==> config.mk <==
export PLATFORM = asap7
export DESIGN_NAME = control_unit
export DESIGN_NICKNAME = d
export VERILOG_FILES = /design/src/rtl/cpu_pkg.sv /design/src/rtl/control_decode.sv /design/src/rtl/control_unit.sv
export SDC_FILE = /design/constraint.sdc
export NUM_CORES = 1
export LEC_CHECK = 0
export ABC_CLOCK_PERIOD_IN_PS = 120
export BUFFER_PORTS_ARGS = -buffer_cell BUFx2_ASAP7_75t_R
export CAP_MARGIN = 40
export CORE_AREA = 1 1 5.1 5.3
export CORNER = TC
export DETAILED_ROUTE_END_ITERATION = 8
export DIE_AREA = 0 0 6.1 6.3
export PLACE_DENSITY = 0.48
export SKIP_CTS_REPAIR_TIMING = 1
export SLEW_MARGIN = 20
export SYNTH_ARGS = -nofsm -noshare
export SYNTH_HDL_FRONTEND = slang
export SYNTH_SLANG_ARGS = --single-unit
export TNS_END_PERCENT = 5
==> constraint.sdc <==
# times in ps, capacitances in fF
create_clock -name clk -period 120 [get_ports clk]
set_input_delay 6 -clock clk [delete_from_list [all_inputs] [get_ports clk]]
set_output_delay 6 -clock clk [all_outputs]
set_load 0.5 [all_outputs]
==> src/rtl/cpu_pkg.sv <==
// Shared encodings for the 8-bit CPU: opcodes, ALU operation selects and the
// bundled control word produced by the instruction decoder.
package cpu_pkg;

    typedef enum logic [3:0] {
        OP_NOP   = 4'b0000,
        OP_ADD   = 4'b0001,
        OP_SUB   = 4'b0010,
        OP_LOAD  = 4'b0110,
        OP_STORE = 4'b0111,
        OP_JUMP  = 4'b1111
    } opcode_e;

    typedef enum logic [1:0] {
        ALU_ADD   = 2'b00,
        ALU_SUB   = 2'b01,
        ALU_LOAD  = 2'b10,
        ALU_STORE = 2'b11
    } alu_op_e;

    typedef struct packed {
        alu_op_e alu_op;
        logic    reg_write;
        logic    mem_read;
        logic    mem_write;
        logic    jump;
        logic    illegal_op;
    } ctrl_t;

    localparam ctrl_t CTRL_NOP = '{
        alu_op: ALU_ADD, reg_write: 1'b0, mem_read: 1'b0,
        mem_write: 1'b0, jump: 1'b0, illegal_op: 1'b0
    };

    // Reserved opcodes behave as NOP but are flagged.
    localparam ctrl_t CTRL_ILLEGAL = '{
        alu_op: ALU_ADD, reg_write: 1'b0, mem_read: 1'b0,
        mem_write: 1'b0, jump: 1'b0, illegal_op: 1'b1
    };

endpackage

==> src/rtl/control_decode.sv <==
// Combinational opcode-to-control-word decode; any unlisted opcode is reserved.
module control_decode
    import cpu_pkg::*;
(
    input  logic [3:0] opcode,
    output ctrl_t      ctrl
);

    always_comb begin
        ctrl = CTRL_ILLEGAL;
        case (opcode)
            OP_NOP: ctrl = CTRL_NOP;
            OP_ADD: begin
                ctrl           = CTRL_NOP;
                ctrl.alu_op    = ALU_ADD;
                ctrl.reg_write = 1'b1;
            end
            OP_SUB: begin
                ctrl           = CTRL_NOP;
                ctrl.alu_op    = ALU_SUB;
                ctrl.reg_write = 1'b1;
            end
            OP_LOAD: begin
                ctrl           = CTRL_NOP;
                ctrl.alu_op    = ALU_LOAD;
                ctrl.reg_write = 1'b1;
                ctrl.mem_read  = 1'b1;
            end
            OP_STORE: begin
                ctrl           = CTRL_NOP;
                ctrl.alu_op    = ALU_STORE;
                ctrl.mem_write = 1'b1;
            end
            OP_JUMP: begin
                ctrl      = CTRL_NOP;
                ctrl.jump = 1'b1;
            end
            default: ctrl = CTRL_ILLEGAL;
        endcase
    end

endmodule

==> src/rtl/control_unit.sv <==
// Instruction decoder with a single registered output stage: one-clock latency,
// one decode per cycle, synchronous reset to the NOP control word.
module control_unit
    import cpu_pkg::*;
(
    input  logic       clk,
    input  logic       rst,
    input  logic [3:0] opcode,
    output logic [1:0] alu_op,
    output logic       mem_read,
    output logic       mem_write,
    output logic       reg_write,
    output logic       jump,
    output logic       illegal_op
);

    ctrl_t ctrl_d;
    ctrl_t ctrl_q;

    control_decode u_decode (
        .opcode (opcode),
        .ctrl   (ctrl_d)
    );

    always_ff @(posedge clk) begin
        if (rst) begin
            ctrl_q <= CTRL_NOP;
        end else begin
            ctrl_q <= ctrl_d;
        end
    end

    assign alu_op     = ctrl_q.alu_op;
    assign mem_read   = ctrl_q.mem_read;
    assign mem_write  = ctrl_q.mem_write;
    assign reg_write  = ctrl_q.reg_write;
    assign jump       = ctrl_q.jump;
    assign illegal_op = ctrl_q.illegal_op;

endmodule

==> metrics.md, run 1 <==
| Metric | Value |
|---|---|
| Hold crit path type | in2reg |
| Distinct cells, synth | 13 |
| Cells after synthesis | 31 |
| Syn_area_per_cell | 0.1322 um^2 |
| Port Buffers | 12 |
| Pre-CTS WS | ~2.5 ps |
| GRT Util Overall | 2.366% |
| Fin crit period | 118.5 ps |
| Global-route wire length before repair | 104 um |
| Ys async rst share | 0% |
| Crit end category | output port |
| Area leader, netlist | DFFHQNx1 |
| Final setup fails | 0 |
| Gpl congestion | between 0.4 and 0.5 |
| Antenna-violating nets left | 0 |
| Lkg Pwr | 5.935 nW |
| CTS max path bufs | 2 |
| Hold WS | between 2 and 3 ps |
| Slowest library cell on the worst path | DFFHQNx1 |
| M3 WL | a little over 30 um |
| Slew Viols, Final | 0 |
| Slew HR | 89.71% |
| Mapped cell area | 4.097 um^2 |
| Crit path largest cell delay | 50 ps |
| Post-synth top cells | INVx1 (8), DFFHQNx1 (7) |
| Crit start category | flop |
| M4 routed WL | about 8 um |
| Die Area | 38.43 um^2 |
| Largest net degree at the start of global routing | 8 |
| Worst-path maximum fanout | 1 |
| Slew @ Worst Pin | 32.92 ps |
| Root cell of the clock tree | BUFx2 |
| PD cells | 22,360 mW/mm^2 |
| DR vias | around 300 |
| Routed length per instance | 0.8000 um |
| Core footprint | 16.40 um^2 |
| Rows | 15 |
| DR DRC count | 0 |
| Setup WS post-layout | 1.478 ps |
| Top-count cell post-synth | INVx1 |
| Cells along the critical path | INVx1, BUFx3 |
| Setup CP Type | reg2out |
| Fillers | 98 |
| Pwr Total | between 150 and 200 uW |
| RSZ-0062 raised after global routing | yes |
| #FFs+latches synth | 7 |
| CTS clk-pin slew, worst paths | 14 ps |
| H-Tree Depth | 1 |
| Starting Density | about a quarter |
| Drt first-iter violations | 6 |
| Top post-synthesis cells by area | DFFHQNx1 (50%), INVx1 (8.5%), AND2x4 (7.1%), AND4x2 (5.7%), AOI211x1 (4.3%) |
| Die Ht | 6.300 um |
| Global-route congestion overflow total | 0 |
| Clock buffer count from CTS | 3 |
| Max-Cap Viols | 0 |
| Synthesized net count | 37 |
| Wl on M2 | 21 um |
| Final Hold Fails | 0 |
| Share of cells above drive strength 1 | around three fifths |
| Antenna Cells | 0 |
| Clock sink count | 7 |
| Final period utilization | a little over nine tenths |
| Die width | between 6 and 7 um |
| CTS tree | done |
| Number of synthesis warnings | 1 |
| Seq/Total Area, Yosys | about half |
| Total routed wirelength | between 60 and 70 um |
| Most used DFF post-synth | DFFHQNx1 |
| Peak VDD IR | 4.142 mV |
| Synth-to-layout area growth | 67.26% |
| Vias in the first global route | ~280 |
| Max Clk Rate | between 8000 and 9000 MHz |
| Via density | 3.518 |
| Drt pass-1 iters | 3 |
| CP Data Required Time | 114 ps |
| Crit path DAT | 113 ps |
| Top Ports | 13 |
| Status | finished, final reports clean |
| Nets | 62 |
| Post-DP HPWL | 54.10 um |
| Synth top area share | around half |
through the flow:
stage | cell area, um^2 | util [%] | TNS, ps | std cells
final | 6.853 | 41.78 | 0 | 85
after global routing | 6.853 | 41.78 | -22.43 | 85
after CTS | 6.313 | 38.49 | -0.8408 | 79
after detailed placement | 6.022 | 36.71 | 0 | 75
after global placement | 6.022 | 36.71 | 0 | 75
after floorplan | 4.097 | - | 0 | 31
worst paths after layout:
check | endpoint | cells past startpoint | slack, ps | from
max | mem_write | 2 | 1 | mem_write
min | alu_op[1] | 2 | 3 | opcode[1]
per-layer routing:
| layer | share of wire [%] | GRT usage, % |
|---|---|---|
| M2 | 31 | 3.787 |
| M6 | 0 | 0 |
| M4 | 12 | 1.491 |
| M5 | 10 | 3.591 |
| M7 | 0 | 0 |
| M3 | 46 | 3.255 |
cells in the final DEF (no fill, tap or decap):
cell type / instances
BUFx2: 15
BUFx3: 9
INVx1: 8
DFFHQNx1: 7
INVx2: 2
AND4x2: 2
OR3x1: 2
NAND2x1: 2
AND2x4: 2
XNOR2x2: 1
AOI211x1: 1
AND5x1: 1
AND2x2: 1
AO21x1: 1
AND3x1: 1
area by class of cell:
class | instances | area [um^2] | area share, %
Multi-Input combinational cell | 14 | 1.589 | 23.19
Sequential cell | 7 | 2.041 | 29.79
Timing Repair Buffer | 20 | 1.589 | 23.19
Tap cell | 30 | 0.8748 | 12.77
Clock buffer | 4 | 0.2916 | 4.255
Inverter | 10 | 0.4666 | 6.809
report_power, final:
part           internal, mW  switching (mW)
clock network        0.0335          0.0239
logic                0.0136         0.00977
registers            0.0720        0.000564
worst max-delay path, delay by kind of cell, from the launching register on:
kind,cells,cell delay (ps)
buf+inv,2,26
flops,1,50
flip-flops by register name (all words and copies together), names as in the netlist:
register / flops
mem_read: 1
reg_write: 1
illegal_op: 1
jump: 1
mem_write: 1
alu_op: 2
cell families (layout without fill, tap and decap cells):
| logic type | Yosys count | count (layout) | share of synthesized area, % |
|---|---|---|---|
| compound gates | 2 | 2 | 6.406 |
| xor+xnor | 1 | 1 | 3.915 |
| buf+inv | 10 | 34 | 11.39 |
| flops | 7 | 7 | 49.82 |
| simple gates | 11 | 11 | 28.47 |
Note: power is estimated with default switching activity, not from simulation.
==> run 2: changes to the inputs <==
--- a/config.mk
+++ b/config.mk
@@ -13,6 +13,7 @@
 export DETAILED_ROUTE_END_ITERATION = 8
 export DIE_AREA = 0 0 6.1 6.3
 export PLACE_DENSITY = 0.48
+export SETUP_SLACK_MARGIN = 40.0
 export SKIP_CTS_REPAIR_TIMING = 1
 export SLEW_MARGIN = 20
 export SYNTH_ARGS = -nofsm -noshare
==> metrics.md, run 2 (synthesized netlist as in run 1, its figures left out) <==
| Metric | Value |
|---|---|
| Setup CP Type | reg2out |
| Die Ht | 6.300 um (unchanged) |
| Slowest library cell on the worst path | DFFHQNx1 |
| Max Clk Rate | 8412 MHz (-0.29%) |
| Share of cells above drive strength 1 | 58.49% (+0.31 points) |
| RSZ-0062 raised after global routing | yes |
| Die width | 6.100 um (unchanged) |
| Slew HR | 91.37% (+1.7 points) |
| Commonest non-fill, non-tap cell in the layout | BUFx2 |
| Lkg Pwr | 5.740 nW (-3.3%) |
| Root cell of the clock tree | BUFx2 |
| Placed cell count | 74 (-1.3%) |
| Final setup fails | 0 (unchanged) |
| CP startpoint | illegal_op |
| Global-route wire length before repair | 96 um (-7.7%) |
| Die Area | 38.43 um^2 (unchanged) |
| Drt pass-1 iters | 1 (-2) |
| Routed length per instance | 0.7711 um (-3.6%) |
| Synth-to-layout area growth | 63.70% |
| Rows | 15 (unchanged) |
| Max reg flops | 2 (unchanged) |
| Sw Ratio | 22.53% (+0.20 points) |
| Crit path DAT | 113 ps (about the same) |
| CP Data Required Time | 114 ps (about the same) |
| Largest net degree at the start of global routing | 8 (unchanged) |
| Setup WS post-layout | 1.128 ps (-0.3502 ps) |
| DR vias | 301 (+0.67%) |
| CTS max path bufs | 2 (unchanged) |
| CTS clk-pin slew, worst paths | 14 ps (about the same) |
| Port Buffers | 12 (unchanged) |
| Status | finished, violations left |
| Worst Path Buf+Inv | 2 (unchanged) |
| Worst-path maximum fanout | 1 (unchanged) |
| Slew Viols, Final | 0 (unchanged) |
| Pre-CTS WS | 4.860 ps (+2.370 ps) |
| Hold crit path type | in2reg |
| Max-Cap Viols | 0 (unchanged) |
| Delay-heaviest family, CP | flip-flops |
| Antenna Cells | 0 (unchanged) |
| Final period utilization | 99.06% (+0.29 points) |
| Peak VDD IR | 3.787 mV (-8.6%) |
| Hold WS | -0.2826 ps (-3.099 ps) |
| Pwr Total | 152.6 uW (-0.44%) |
| Core footprint | 16.40 um^2 (unchanged) |
| Gpl congestion | 0.4575 (about the same) |
| CTS tree | done |
| Final Hold Fails | 1 (+1) |
| Failing checks | negative hold slack |
| Top Ports | 13 (unchanged) |
| Cells along the critical path | INVx1, BUFx3 |
| Crit start category | flop |
| Pint | 118.2 uW (-0.70%) |
| Antenna-violating nets left | 0 (unchanged) |
| Total routed wirelength | 64 um (-5.9%) |
| Most frequent cells in the layout | BUFx2 (14), BUFx3 (8), INVx1 (7), DFFHQNx1 (7), INVx2 (3) |
| Seq pwr share | 47.5% (+0.2 points) |
| Fin crit period | 118.9 ps (+0.3502 ps) |
| Crit path largest cell delay | 50 ps (about the same) |
| Net Switching | 34.38 uW (+0.46%) |
| TNS Setup | 0 ps (unchanged) |
| Clock power frac | 37.8% (+0.4 points) |
| Combinational fraction of design power | 14.7% (-0.6 points) |
| Fin cells | 83 (-2.4%) |
| Min-delay src | opcode[2] |
| DR DRC count | 0 (unchanged) |
| Clock buffer count from CTS | 3 (unchanged) |
| Clock sink count | 7 (unchanged) |
| Crit end category | output port |
| GRT Util Overall | 2.154% (-0.21 points) |
| Global-route congestion overflow total | 0 (unchanged) |
| Via density | 3.627 (+3.1%) |
| Starting Density | 24.98% (unchanged) |
| PD cells | 22,750 mW/mm^2 (+1.7%) |
| H-Tree Depth | 1 (unchanged) |
| Drt first-iter violations | 0 (-6) |
| Slew @ Worst Pin | 27.62 ps (-5.305 ps) |
| Vias in the first global route | 290 (+3.9%) |
| Nets | 60 (-3.2%) |
## run 2: power by group through the flow
stage | sequential [mW] | clock, mW | combinational [mW]
finish | 0.0725 | 0.0577 | 0.0224
global route | 0.0725 | 0.0608 | 0.0236
CTS | 0.0726 | 0.0580 | 0.0190
detailed placement | 0.0746 | 0 | 0.0190
global placement | 0.0745 | 0 | 0.0191
floorplan | 0.0745 | 0 | 0.00907
## run 2: path summary, 6_finish.rpt
kind                  cells past startpoint          to  slack, ps
worst max-delay path                      2  illegal_op          1
worst min-delay path                      2        jump       -0.3
## run 2: per-stage QoR
| stage | area [um^2] | util (%) |
|---|---|---|
| global placement | 5.949 | 36.27 |
| global route | 6.707 | 40.89 |
| detailed placement | 5.949 | 36.27 |
| CTS | 6.240 | 38.04 |
| finish | 6.707 | 40.89 |
| floorplan | 4.112 | - |
## run 2: per-layer routing
metal	GRT usage, %	vias up	routed length [um]
M7	0	-	0
M6	0	0	0
M5	3.482	0	6
M4	1.261	12	9
M3	3.662	19	29
M2	2.456	131	19
M1	-	139	-
## run 2: final cells by class
type	count	area, um^2
clock buffer	4	0.2916
fill	91	9.696
inverter	10	0.4811
multi-input combinational	14	1.589
sequential	7	2.041
tap	30	0.8748
timing repair buffer	18	1.429
==> run 3: changes to the inputs <==
--- a/config.mk
+++ b/config.mk
@@ -6,7 +6,7 @@
 export NUM_CORES = 1
 export LEC_CHECK = 0
 export ABC_CLOCK_PERIOD_IN_PS = 120
-export BUFFER_PORTS_ARGS = -buffer_cell BUFx2_ASAP7_75t_R
+export BUFFER_PORTS_ARGS = -buffer_cell BUFx3_ASAP7_75t_R
 export CAP_MARGIN = 40
 export CORE_AREA = 1 1 5.1 5.3
 export CORNER = TC
==> metrics.md, run 3 (synthesized netlist as in run 1, its figures left out) <==
| Metric | Value |
|---|---|
| Crit path DAT | 113 ps (about the same) |
| Cells along the critical path | INVx1, BUFx3 |
| Largest net degree at the start of global routing | 8 (unchanged) |
| CTS max path bufs | 2 (unchanged) |
| Commonest non-fill, non-tap cell in the layout | BUFx3 |
| Fillers | 92 (+1.1%) |
| CP endpoint | mem_write |
| Top Ports | 13 (unchanged) |
| Fin cells | 83 (unchanged) |
| Total routed wirelength | 67 um (+4.7%) |
| Slew Viols, Final | 0 (unchanged) |
| Slowest library cell on the worst path | DFFHQNx1 |
| Synth-to-layout area growth | 65.12% |
| Post-DP HPWL | 55.60 um |
| Status | finished, final reports clean |
| Crit start category | flop |
| Root cell of the clock tree | BUFx2 |
| Max reg flops | 2 (unchanged) |
| Via density | 3.578 (-1.3%) |
| RSZ-0062 raised after global routing | yes |
| CP Data Required Time | 114 ps (about the same) |
| Core footprint | 16.40 um^2 (unchanged) |
| Vias in the first global route | 289 (-0.34%) |
| M4 routed WL | 8 um (-11%) |
| Slew HR | 92.81% (+1.4 points) |
| Max layer used | M5 |
| Clock buffer count from CTS | 3 (unchanged) |
| Final Hold Fails | 0 (-1) |
| Gpl congestion | 0.4582 (+0.15%) |
| Setup CP Type | reg2out |
| Global-route congestion overflow total | 0 (unchanged) |
| Die width | 6.100 um (unchanged) |
| Die Area | 38.43 um^2 (unchanged) |
| Starting Density | 24.98% (unchanged) |
| Global-route wire length before repair | 111 um (+16%) |
| PD cells | 22,650 mW/mm^2 (-0.45%) |
| Worst path depth | 2 (unchanged) |
| H-Tree Depth | 1 (unchanged) |
| Lkg Pwr | 5.876 nW (+2.4%) |
| Register area | 2.041 um^2 (unchanged) |
| Hold WS | 0.7839 ps (+1.066 ps) |
| Rows | 15 (unchanged) |
| Nets | 60 (unchanged) |
| Drt pass-1 iters | 2 (+1) |
| Final period utilization | 98.75% (-0.31 points) |
| Most frequent cells in the layout | BUFx3 (12), BUFx2 (10), INVx1 (7), DFFHQNx1 (7), INVx2 (3) |
| Drt first-iter violations | 4 (+4) |
| Antenna Cells | 0 (unchanged) |
| CP startpoint | mem_write |
| Wl on M2 | 18 um (-5.3%) |
| M3 WL | 34 um (+17%) |
| GRT Util Overall | 2.521% (+0.37 points) |
| Port Buffers | 12 (unchanged) |
| Max Clk Rate | 8439 MHz (+0.31%) |
| Clock sink count | 7 (unchanged) |
| Crit end category | output port |
| CTS clk-pin slew, worst paths | 14 ps (about the same) |
| Antenna-violating nets left | 0 (unchanged) |
| Placed cell count | 73 (-1.4%) |
| Max-Cap Viols | 0 (unchanged) |
| Crit path largest cell delay | 50 ps (about the same) |
| Multi-input gate area | 1.589 um^2 (unchanged) |
| Worst Path Buf+Inv | 2 (unchanged) |
| Post-layout util | 41.24% (+0.36 points) |
| Die Ht | 6.300 um (unchanged) |
| Fin crit period | 118.5 ps (-0.3702 ps) |
| DR DRC count | 0 (unchanged) |
| Final setup fails | 0 (unchanged) |
| Share of cells above drive strength 1 | 58.49% (unchanged) |
| CTS tree | done |
| Peak VDD IR | 3.565 mV (-5.9%) |
| Routed length per instance | 0.8072 um (+4.7%) |
| Worst-path maximum fanout | 1 (unchanged) |
| Hold crit path type | in2reg |
| Slew @ Worst Pin | 23.01 ps (-4.608 ps) |
| DR vias | 297 (-1.3%) |
| Delay-heaviest family, CP | flip-flops |
==> run 3: cell types whose count changed in the layout (fill, tap and decap cells not counted) <==
cell / previous run / this run
BUFx2: 14 / 10
BUFx3: 8 / 12
==> run 3: final cells by class <==
| cell class | count | area share [%] |
|---|---|---|
| Sequential cell | 7 | 30.17 |
| Clock buffer | 4 | 4.310 |
| Timing Repair Buffer | 18 | 21.98 |
| Multi-Input combinational cell | 14 | 23.49 |
| Tap cell | 30 | 12.93 |
| Inverter | 10 | 7.112 |
==> run 3: how the worst min path moves through the flow <==
stage,endpoint,from,slack (ps),cells after the start
6_report,mem_read,opcode[0],0.8,3
4_1_cts,reg_write,rst,-21,2
2_1_floorplan,reg_write,rst,2,1
3_5_place_dp,reg_write,rst,20,2
5_1_grt,mem_read,opcode[0],1,3
3_3_place_gp,reg_write,rst,20,2
==> run 3: stage by stage <==
stage	setup WS (ps)	setup TNS [ps]	area (um^2)	power, mW
6_report	1.498	0	6.765	0.1532
5_1_grt	-3.842	-21.72	6.765	0.1586
4_1_cts	0.2325	0	6.328	0.1506
3_5_place_dp	9.093	0	6.036	0.09476
3_3_place_gp	9.047	0	6.036	0.09453
2_1_floorplan	34.27	0	4.112	0.08355
==> run 3: report_power, final <==
group          internal (mW)  switching (mW)
Clock                 0.0335          0.0240
Combinational         0.0136         0.00960
Sequential            0.0720        0.000573
==> run 3: tightest hold or removal path, cell delays in order <==
cell and delay [ps]:
BUFx3 16, INVx2 10, AND2x4 19
==> run 3: metal layers <==
layer | track usage (%) | vias to the layer above
M1 | - | 139
M2 | 3.590 | 135
M3 | 4.231 | 15
M4 | 1.376 | 8
M5 | 3.482 | 0
M6 | 0 | 0
M7 | 0 | -
